==> src/rtl/lms_coef_update.sv <==
// Serial LMS weight-update engine: holds the sample history and TAPS adaptive
// weights, applying w[k] += (e*x[k]) >>> MU_SHIFT one tap per clock.
module lms_coef_update #(
    parameter int TAPS     = 8,
    parameter int DW       = 16,
    parameter int MU_SHIFT = 10
) (
    input  logic                    clk_i,
    input  logic                    rst_n_i,
    input  logic                    sample_valid_i,
    input  logic [DW-1:0]           sample_i,
    input  logic                    err_valid_i,
    input  logic [DW-1:0]           err_i,
    input  logic                    freeze_i,
    input  logic                    clear_i,
    input  logic [$clog2(TAPS)-1:0] coef_rd_addr_i,
    output logic [DW-1:0]           coef_rd_o,
    output logic                    busy_o,
    output logic                    update_done_o,
    output logic                    err_drop_o
);

    localparam int AW = $clog2(TAPS);

    typedef enum logic [1:0] {IDLE, CALC, DONE} state_t;

    state_t        state;
    logic [DW-1:0] x_hist [TAPS];
    logic [DW-1:0] x_snap [TAPS];
    logic [DW-1:0] w      [TAPS];
    logic [DW-1:0] err_lat;
    logic [AW-1:0] k;

    logic signed [2*DW-1:0] e_ext;
    logic signed [2*DW-1:0] x_ext;
    logic signed [2*DW-1:0] prod;
    logic signed [2*DW-1:0] delta;
    logic signed [2*DW:0]   sum;
    logic [DW-1:0]          w_next;

    // Saturate when the bits above the DW-bit result are not a pure sign extension.
    always_comb begin
        e_ext = {{DW{err_lat[DW-1]}}, err_lat};
        x_ext = {{DW{x_snap[k][DW-1]}}, x_snap[k]};
        prod  = e_ext * x_ext;
        delta = prod >>> MU_SHIFT;
        sum   = {delta[2*DW-1], delta} + {{(DW+1){w[k][DW-1]}}, w[k]};
        if ((&sum[2*DW:DW-1]) || !(|sum[2*DW:DW-1]))
            w_next = sum[DW-1:0];
        else if (sum[2*DW])
            w_next = {1'b1, {(DW-1){1'b0}}};
        else
            w_next = {1'b0, {(DW-1){1'b1}}};
    end

    always_ff @(posedge clk_i or negedge rst_n_i) begin
        if (!rst_n_i) begin
            for (int unsigned i = 0; i < TAPS; i++) x_hist[i] <= '0;
        end else if (sample_valid_i) begin
            x_hist[0] <= sample_i;
            for (int unsigned i = 1; i < TAPS; i++) x_hist[i] <= x_hist[i-1];
        end
    end

    always_ff @(posedge clk_i or negedge rst_n_i) begin
        if (!rst_n_i) begin
            state         <= IDLE;
            err_lat       <= '0;
            k             <= '0;
            busy_o        <= 1'b0;
            update_done_o <= 1'b0;
            err_drop_o    <= 1'b0;
            for (int unsigned i = 0; i < TAPS; i++) begin
                w[i]      <= '0;
                x_snap[i] <= '0;
            end
        end else begin
            update_done_o <= 1'b0;
            err_drop_o    <= 1'b0;
            if (clear_i) begin
                state  <= IDLE;
                busy_o <= 1'b0;
                k      <= '0;
                for (int unsigned i = 0; i < TAPS; i++) w[i] <= '0;
            end else begin
                case (state)
                    IDLE: begin
                        if (err_valid_i && !freeze_i) begin
                            err_lat <= err_i;
                            x_snap  <= x_hist;
                            k       <= '0;
                            busy_o  <= 1'b1;
                            state   <= CALC;
                        end
                    end
                    CALC: begin
                        w[k] <= w_next;
                        k    <= k + AW'(1);
                        if (k == AW'(TAPS - 1)) begin
                            state         <= DONE;
                            update_done_o <= 1'b1;
                        end
                        if (err_valid_i) err_drop_o <= 1'b1;
                    end
                    DONE: begin
                        state  <= IDLE;
                        busy_o <= 1'b0;
                        if (err_valid_i) err_drop_o <= 1'b1;
                    end
                    default: state <= IDLE;
                endcase
            end
        end
    end

    always_ff @(posedge clk_i or negedge rst_n_i) begin
        if (!rst_n_i) coef_rd_o <= '0;
        else          coef_rd_o <= w[coef_rd_addr_i];
    end

endmodule

==> config.mk <==
export PLATFORM = asap7
export DESIGN_NAME = lms_coef_update
export DESIGN_NICKNAME = d
export VERILOG_FILES = /design/src/rtl/lms_coef_update.sv
export SDC_FILE = /design/constraint.sdc
export NUM_CORES = 1
export LEC_CHECK = 0
export ABC_AREA = 0
export BUFFER_PORTS_ARGS = -buffer_cell BUFx2_ASAP7_75t_R
export CORE_MARGIN = 2.5
export CORE_UTILIZATION = 40
export CORNER = WC
export DETAILED_ROUTE_END_ITERATION = 12
export PLACE_DENSITY = 0.66
export SKIP_LAST_GASP = 1
export SLEW_MARGIN = 20
export SYNTH_ARGS = -nofsm -noshare
export SYNTH_HDL_FRONTEND = slang
export SYNTH_SLANG_ARGS = --single-unit
==> constraint.sdc <==
# times in ps, capacitances in fF
create_clock -name clk_i -period 6290 [get_ports clk_i]
set_input_delay 0 -clock clk_i [delete_from_list [all_inputs] [get_ports clk_i]]
set_output_delay 0 -clock clk_i [all_outputs]
set_load 1 [all_outputs]
==> impl_metrics.toml, run 1 <==
[outcome]
status = "complete, no violations"

[timing]
report.final.slew_viol_count = 0
hold_viol = 0
setup_viol = 0
fin_crit_ps = 2526
hold_ws_ps = 2.787
tns_ps = 0
fmax_mhz = 395.8
relSlewSlack = 0.1372
rsz0062_at_grt = "no"
worst_pin_slew_ps = 276.1
fin_crit_sh = 0.4016
fin_skew_ps = 18.17
setup_slack_ps = 3764

[critical_path]
crit_type = "register to register"
cp_max_fo = 40
r2r_cells = 36
cp_num_buf_inv = 10
worst_setup_path_end_kind = "register"
cpMostUsedCell = "INVx1"
required_ps = 6398
cp_top_family = "compound AO/OA/AOI/OAI gates"
worstPathArrival_ps = 2634
crit_path_top_delay_cell = "FAx1"
crit_cells = 36
cp-start-kind = "register"
max_stage_delay_ps = 164

[routing]
num_vias = 34640
firstDrtPassIters = 4
drt_wl_total_microns = 10560
ant_nets = 0
drcViolationCount = 0
wl_per_cell_microns = 2.216
wl_m2_microns = 3934
viasPerCell = 7.266
m4_length_microns = 1036
wl_m3_microns = 5392
drt_iter0_markers = 803

[synth]
synth_cell_types = 44
synth_ff_type = "DFFASRHQNx1"
syn_area_sq_um = 498.2
synth_seq_area_share = 0.3226
ys_ff_latch = 424
syn_avg_cell_area_sq_um = 0.1279
netlist_instances = 3896
yosysWarnings = 1
async_flop_share = 1.000

[cts]
cts_tree = "built"
cts.clk_slew.worst_paths_ps = 23
cts_setup_buffers = 0
cts_hold_buffers = 200
clk-insertion-delay-late_ps = 151
htreeDepth = 1
clockBufferDepth = 3
cts_made_buffers = 27
clkSinkCount = 424
cts_root_buffer = "BUFx8"

[place]
place_inst = 4497
place.gp.congestion = 0.5774
dp_slack_ps = 3718
dpl.hpwl_microns = 7530
io_buffers = 59

[floorplanning]
die_h_microns = 40.29
die_w_microns = 40.29
initial_core_util = 0.4063
dieArea_sq_um = 1623
ioPinCount = 60
num_rows = 129
core_sq_um = 1226

[grt]
grtUsageTotal = 0.07748
overflow = 0
grt_pass1_vias = 31200
grt_pass1_wl_microns = 16650
grt_max_degree = 100

[finish]
synthToLayoutAreaGrowth_pct = 9.686
finalNonFillerCells = 4767
drive_gt1_frac = 0.2941
final-seq-area_sq_um = 160.7
num_antenna_cells = 0
fin_nets = 4693
multi_input_area_sq_um = 287.8
fillers = 6084

[flow_run]
drv_cap = 0

[min_path]
hold_path_class = "input pin to async pin"
## metal layers
layer / track usage / up-vias / part of all wire
M1: - / 12630 / -
M2: 0.1896 / 19920 / 0.37
M3: 0.1634 / 1948 / 0.51
M4: 0.01203 / 146 / 0.098
M5: 0.009425 / 2 / 0.019
M6: 0 / 0 / 0.00028
M7: 0 / - / 0
## cell type report
type,count,share of cell area
Clock buffer,44,0.01934
Clock inverter,5,0.002481
Inverter,688,0.05520
Multi-Input combinational cell,2524,0.5267
Sequential cell,424,0.2941
Tap cell,323,0.01723
Tie cell,424,0.03394
Timing Repair Buffer,335,0.05104
## layout by cell type (no fill, tap or decap), types with 7 or more instances in the layout
cell type / instances
OA21x2: 298
OR4x1: 33
AO221x1: 23
AND2x2: 93
INVx1: 684
OAI22x1: 77
TIEHIx1: 424
OR2x2: 81
AO211x2: 10
BUFx8: 14
BUFx6f: 8
BUFx16f: 27
XOR2x2: 60
NOR2x1: 255
OAI21x1: 20
BUFx2: 298
DFFASRHQNx1: 424
AOI21x1: 49
OA211x2: 179
AO31x2: 7
FAx1: 228
OR3x1: 117
AO32x1: 30
MAJx2: 62
AOI211x1: 7
OA31x2: 8
AO21x1: 166
BUFx4f: 11
NAND2x1: 467
BUFx3: 8
XNOR2x2: 110
AND3x1: 87
AND4x1: 17
## through the flow
step | cell area (sq um) | util
floorplan | 516.7 | -
CTS | 542.7 | 0.4426
finish | 546.5 | 0.4456
detailed placement | 516.0 | 0.4208
global route | 546.5 | 0.4456
global placement | 515.4 | 0.4203
## synth_stat cells, types with 49 or more instances
library cell    n  area, sq um
OA211x2       179        20.88
XNOR2x2       110        17.64
AO21x1        167        14.61
OAI22x1        77        11.23
OA21x2        298        30.41
XOR2x2         60        9.623
NOR2x1        255        22.31
INVx1         687        30.05
MAJx2          62        8.136
BUFx2         249        18.15
OR3x1         117        10.24
FAx1          228        46.54
NAND2x1       467        40.85
AND2x2         93        8.136
AOI21x1        49        5.715
OR2x2          81        7.086
DFFASRHQNx1   424        160.7
AND3x1         87        7.611
## registers in the layout, summed over array words and instances (netlist names)
signal / flops
busy_o: 1
err_lat: 16
x_snap: 128
state: 2
x_hist: 128
err_drop_o: 1
k: 3
w: 128
coef_rd_o: 16
update_done_o: 1
## final timing paths
kind	from	endpoint	slack, ps
hold / removal	rst_n_i	coef_rd_o[6]	3
max in group asynchronous	rst_n_i	x_hist[110]	5889
setup reg to reg	k[0]	w[21]	3764
hold reg to reg	w[28]	w[28]	83
min in group clk_i	freeze_i	k[2]	9
setup / recovery	k[0]	w[21]	3764
## worst register-to-register path: cells and delay by family, from the launching register on
| kind | cells | stage delay, ps |
|---|---|---|
| simple gates | 7 | 467 |
| buf+inv | 10 | 538 |
| xor+xnor | 2 | 144 |
| fa+ha+maj | 6 | 497 |
| compound gates | 11 | 747 |
| flops | 1 | 94 |
## cell families after synthesis
| logic type | after synthesis | synth area share |
|---|---|---|
| and+or+nand+nor | 1172 | 0.2094 |
| buffers and inverters | 947 | 0.09967 |
| AOI/OAI and AO/OA | 886 | 0.2016 |
| DFF | 424 | 0.3226 |
| adders and majority gates | 290 | 0.1097 |
| xor gates and xnor gates | 176 | 0.05683 |
| other | 1 | 0.00008779 |
Power of run 1 is not shown: default switching activity piles up to over one toggle a cycle in this logic, so the estimate is an artifact.
==> run 2: changes to the inputs <==
--- a/config.mk
+++ b/config.mk
@@ -11,7 +11,7 @@
 export CORE_UTILIZATION = 40
 export CORNER = WC
 export DETAILED_ROUTE_END_ITERATION = 12
-export PLACE_DENSITY = 0.66
+export PLACE_DENSITY = 0.68
 export SKIP_LAST_GASP = 1
 export SLEW_MARGIN = 20
 export SYNTH_ARGS = -nofsm -noshare
==> constraint.sdc (replaced) <==
# times in ps, capacitances in fF
create_clock -name clk_i -period 2210 [get_ports clk_i]
set_input_delay 0 -clock clk_i [delete_from_list [all_inputs] [get_ports clk_i]]
set_output_delay 0 -clock clk_i [all_outputs]
set_load 1 [all_outputs]
==> impl_metrics.toml, run 2 (synthesis gave the netlist of run 1 again) <==
[outcome]
status = "complete, no violations"

[routing]
viasPerCell = 7.271
m4_length_microns = 1145
num_vias = 35290
ant_nets = 0
wl_m2_microns = 3934
wl_m3_microns = 5569
drcViolationCount = 0
wl_per_cell_microns = 2.227
drt_wl_total_microns = 10810
drt_iter0_markers = 919
firstDrtPassIters = 5

[floorplanning]
die_h_microns = 40.29
ioPinCount = 60
core_sq_um = 1226
die_w_microns = 40.29
dieArea_sq_um = 1623
initial_core_util = 0.4063
num_rows = 129

[timing]
rsz0062_at_grt = "yes"
setup_viol = 0
relSlewSlack = 0.1933
fin_crit_sh = 0.9662
worst_pin_slew_ps = 258.1
hold_viol = 0
setup_slack_ps = 74.65
fin_skew_ps = 18.49
fmax_mhz = 468.3
fin_crit_ps = 2135
report.final.slew_viol_count = 0

[cts]
clk-insertion-delay-late_ps = 147
htreeDepth = 1
cts_made_buffers = 26
cts.clk_slew.worst_paths_ps = 25
clockBufferDepth = 3
cts_tree = "built"
cts_root_buffer = "BUFx8"
clkSinkCount = 424

[finish]
mostFrequentLayoutCells = "683 x INVx1, 457 x NAND2x1, 424 x DFFASRHQNx1, 424 x TIEHIx1, 348 x BUFx2"
multi_input_area_sq_um = 289.2
finalNonFillerCells = 4854
num_antenna_cells = 0
final-seq-area_sq_um = 160.7
final_common_cell = "INVx1"
fillers = 5952
fin_nets = 4780
reg_top3 = "w x128, x_hist x128, x_snap x128"
synthToLayoutAreaGrowth_pct = 11.49
drive_gt1_frac = 0.3121

[grt]
grt_pass1_vias = 31220
grt_pass1_wl_microns = 16740
grtUsageTotal = 0.07781
grt_max_degree = 87
overflow = 0

[place]
place.gp.congestion = 0.5796
io_buffers = 59
place_inst = 4538
dpl.hpwl_microns = 7808
dp_slack_ps = -33.20

[critical_path]
r2r_end = "w[65]"
cp-start-kind = "register"
worst_setup_path_end_kind = "register"
max_stage_delay_ps = 130
r2r_setup_slack_ps = 75
r2r_cells = 37
crit_path_top_delay_cell = "FAx1"
required_ps = 2314
crit_type = "register to register"
worstPathArrival_ps = 2239
cp_max_fo = 22
r2r_start = "k[0]"

[min_path]
hold_depth = 4
hold_path_class = "input pin to register"
holdCritStartpoint = "coef_rd_addr_i[1]"
hold_end = "coef_rd_o[9]"

[flow_run]
drv_cap = 0
-- run 2: changes by cell type in the layout (fill, tap and decap cells not counted), sizes merged --
cell   before  now
BUF       379  458
NAND2     468  469
OR4        34   35
INV       690  696
-- run 2: what timing repair did --
action,CTS,global route
endpoints found under the setup margin,59,120
hold buffers,182,0
setup buffers,10,57
cloned,0,3
pin swaps,7,37
endpoints found under the hold margin,190,0
-- run 2: final cells by class --
type,instances,share of cell area
clock inverters,11,0.002940
clock buffers,37,0.01738
inverters,688,0.05436
multi-input cells,2526,0.5206
tie cells,424,0.03339
flip-flops and latches,424,0.2894
well taps,323,0.01696
repair buffers,421,0.06499
-- run 2: worst max path at each step --
stage,start,to,slack (ps),cells past startpoint
CTS,k[0],w[51],3,34
finish,k[0],w[65],75,37
floorplan,k[0],w[11],3,42
detailed placement,k[0],w[65],-33,34
global route,k[0],w[65],-4,35
global placement,k[0],w[114],-9,33
-- run 2: layer usage --
metal | track usage | part of all wire | up-vias
M1 | - | - | 12810
M2 | 0.1881 | 0.36 | 20300
M3 | 0.1646 | 0.52 | 2057
M4 | 0.01504 | 0.11 | 132
M5 | 0.008453 | 0.015 | 0
M6 | 0 | 0 | 0
M7 | 0 | 0 | -
-- run 2: critical path, delay by kind of cell (launching register included) --
family | cells | cell delay [ps]
and+or+nand+nor | 10 | 488
xor gates and xnor gates | 2 | 101
DFF | 1 | 116
adders and majority gates | 7 | 547
AOI/OAI and AO/OA | 8 | 440
buffers and inverters | 10 | 378
-- run 2: metrics by stage --
stage	setup TNS [ps]	util	hold slack, ps	area, sq um
4_1_cts	0	0.4455	0.8321	546.3
2_1_floorplan	0	-	-28.25	518.5
5_1_grt	-17.93	0.4530	4.308	555.5
3_5_place_dp	-995.8	0.4244	35.39	520.4
3_3_place_gp	-66.81	0.4236	34.91	519.4
6_report	0	0.4530	11.17	555.5
Power of run 2 is left out for the same reason.
==> run 3: changes to the inputs <==
--- a/config.mk
+++ b/config.mk
@@ -7,11 +7,13 @@
 export LEC_CHECK = 0
 export ABC_AREA = 0
 export BUFFER_PORTS_ARGS = -buffer_cell BUFx2_ASAP7_75t_R
+export CAP_MARGIN = 20
 export CORE_MARGIN = 2.5
 export CORE_UTILIZATION = 40
 export CORNER = WC
 export DETAILED_ROUTE_END_ITERATION = 12
-export PLACE_DENSITY = 0.68
+export PLACE_DENSITY = 0.62
+export RECOVER_POWER = 100
 export SKIP_LAST_GASP = 1
 export SLEW_MARGIN = 20
 export SYNTH_ARGS = -nofsm -noshare
==> impl_metrics.toml, run 3 (synthesis gave the netlist of run 1 again) <==
[cts]
clkSinkCount = 424
cts.clk_slew.worst_paths_ps = 25
clockBufferDepth = 3
cts_made_buffers = 27
clk-insertion-delay-late_ps = 150
htreeDepth = 1
cts_tree = "built"
cts_root_buffer = "BUFx8"

[place]
io_buffers = 59
place_area_sq_um = 520.0
place.gp.congestion = 0.5930
dpl.hpwl_microns = 7937
place_inst = 4542

[floorplanning]
initial_core_util = 0.4063
num_rows = 129
dieArea_sq_um = 1623
core_sq_um = 1226
ioPinCount = 60
die_w_microns = 40.29
die_h_microns = 40.29

[critical_path]
cp-start-kind = "register"
crit_path_top_delay_cell = "FAx1"
crit_end = "w[18]"
required_ps = 2318
cp_max_fo = 24
worst_setup_path_end_kind = "register"
cp-startpoint = "k[0]"
r2r_setup_slack_ps = 75
crit_type = "register to register"
max_stage_delay_ps = 112
r2r_end = "w[18]"
worstPathArrival_ps = 2243
r2r_start = "k[0]"
r2r_cells = 37

[finish]
final_core_util = 0.4474
drive_gt1_frac = 0.3055
final_common_cell = "INVx1"
fillers = 6352
fin_area_sq_um = 548.7
num_antenna_cells = 0
fin_nets = 4749
reg_top3 = "w x128, x_hist x128, x_snap x128"
synthToLayoutAreaGrowth_pct = 10.13
mostFrequentLayoutCells = "685 x INVx1, 459 x NAND2x1, 424 x DFFASRHQNx1, 424 x TIEHIx1, 351 x BUFx2"
finalNonFillerCells = 4821

[routing]
drt_wl_total_microns = 10910
viasPerCell = 7.224
ant_nets = 0
num_vias = 34830
drt_iter0_markers = 921
wl_per_cell_microns = 2.264
firstDrtPassIters = 4
drcViolationCount = 0

[min_path]
hold_path_class = "input pin to register"

[timing]
hold_viol = 0
fin_crit_ps = 2135
fin_crit_sh = 0.9661
fmax_mhz = 468.3
setup_viol = 0
relSlewSlack = -1.079
report.final.slew_viol_count = 622
worst_pin_slew_ps = 665.3
fin_skew_ps = 17.17

[flow_run]
drv_cap = 0

[grt]
grt_pass1_vias = 30780
grt_pass1_wl_microns = 16770
grtUsageTotal = 0.07854
overflow = 0
grt_max_degree = 98

[outcome]
status = "complete, but fails checks"
violations = "max-slew violations"
-- run 3: worst min-delay path by stage --
stage	start	endpoint	slack, ps	depth (start not counted)
2_1_floorplan	rst_n_i	busy_o	-28	0
3_3_place_gp	rst_n_i	w[46]	28	1
3_5_place_dp	rst_n_i	w[62]	29	1
4_1_cts	sample_i[11]	x_hist[123]	0.4	7
5_1_grt	err_i[6]	err_lat[6]	1	7
6_report	sample_i[1]	x_hist[113]	10	7
-- run 3: metal layers --
layer	wire length [microns]	global-route usage	vias to the layer above
M7	0	0	-
M6	0	0	0
M5	183	0.009279	0
M4	993	0.01175	127
M3	5495	0.1629	1798
M2	4241	0.1963	20160
M1	-	-	12740
-- run 3: final cells by class --
| type | count | area [sq um] | area share |
|---|---|---|---|
| repair buffers | 390 | 30.21 | 0.05506 |
| clock buffers | 35 | 9.550 | 0.01741 |
| multi-input cells | 2525 | 288.7 | 0.5262 |
| inverters | 688 | 30.17 | 0.05498 |
| well taps | 323 | 9.419 | 0.01717 |
| clock inverters | 12 | 1.341 | 0.002445 |
| flip-flops and latches | 424 | 160.7 | 0.2929 |
| tie cells | 424 | 18.55 | 0.03380 |
-- run 3: critical path: cells and delay by family, from the launching register on --
kind	cells	cell delay, ps
AO/OA/AOI/OAI	6	295
buffers and inverters	7	293
flip-flops	1	94
adder cells (fa/ha/maj)	5	376
XOR/XNOR	5	267
AND/OR/NAND/NOR	14	748
-- run 3: repair_timing --
action,CTS,global route
setup buffers,6,26
endpoints found under the setup margin,36,118
pin swaps,4,28
hold buffers,188,0
cloned,0,1
endpoints found under the hold margin,312,0
-- run 3: through the flow --
step                setup slack [ps]  TNS [ps]  hold WS [ps]
global route                  -1.965    -4.880         1.367
global placement               20.49         0         28.36
floorplan                      2.518         0        -28.25
detailed placement            -2.373    -4.514         29.13
CTS                            5.542         0        0.4427
finish                         74.82         0         10.31
Power of run 3 is left out for the same reason.
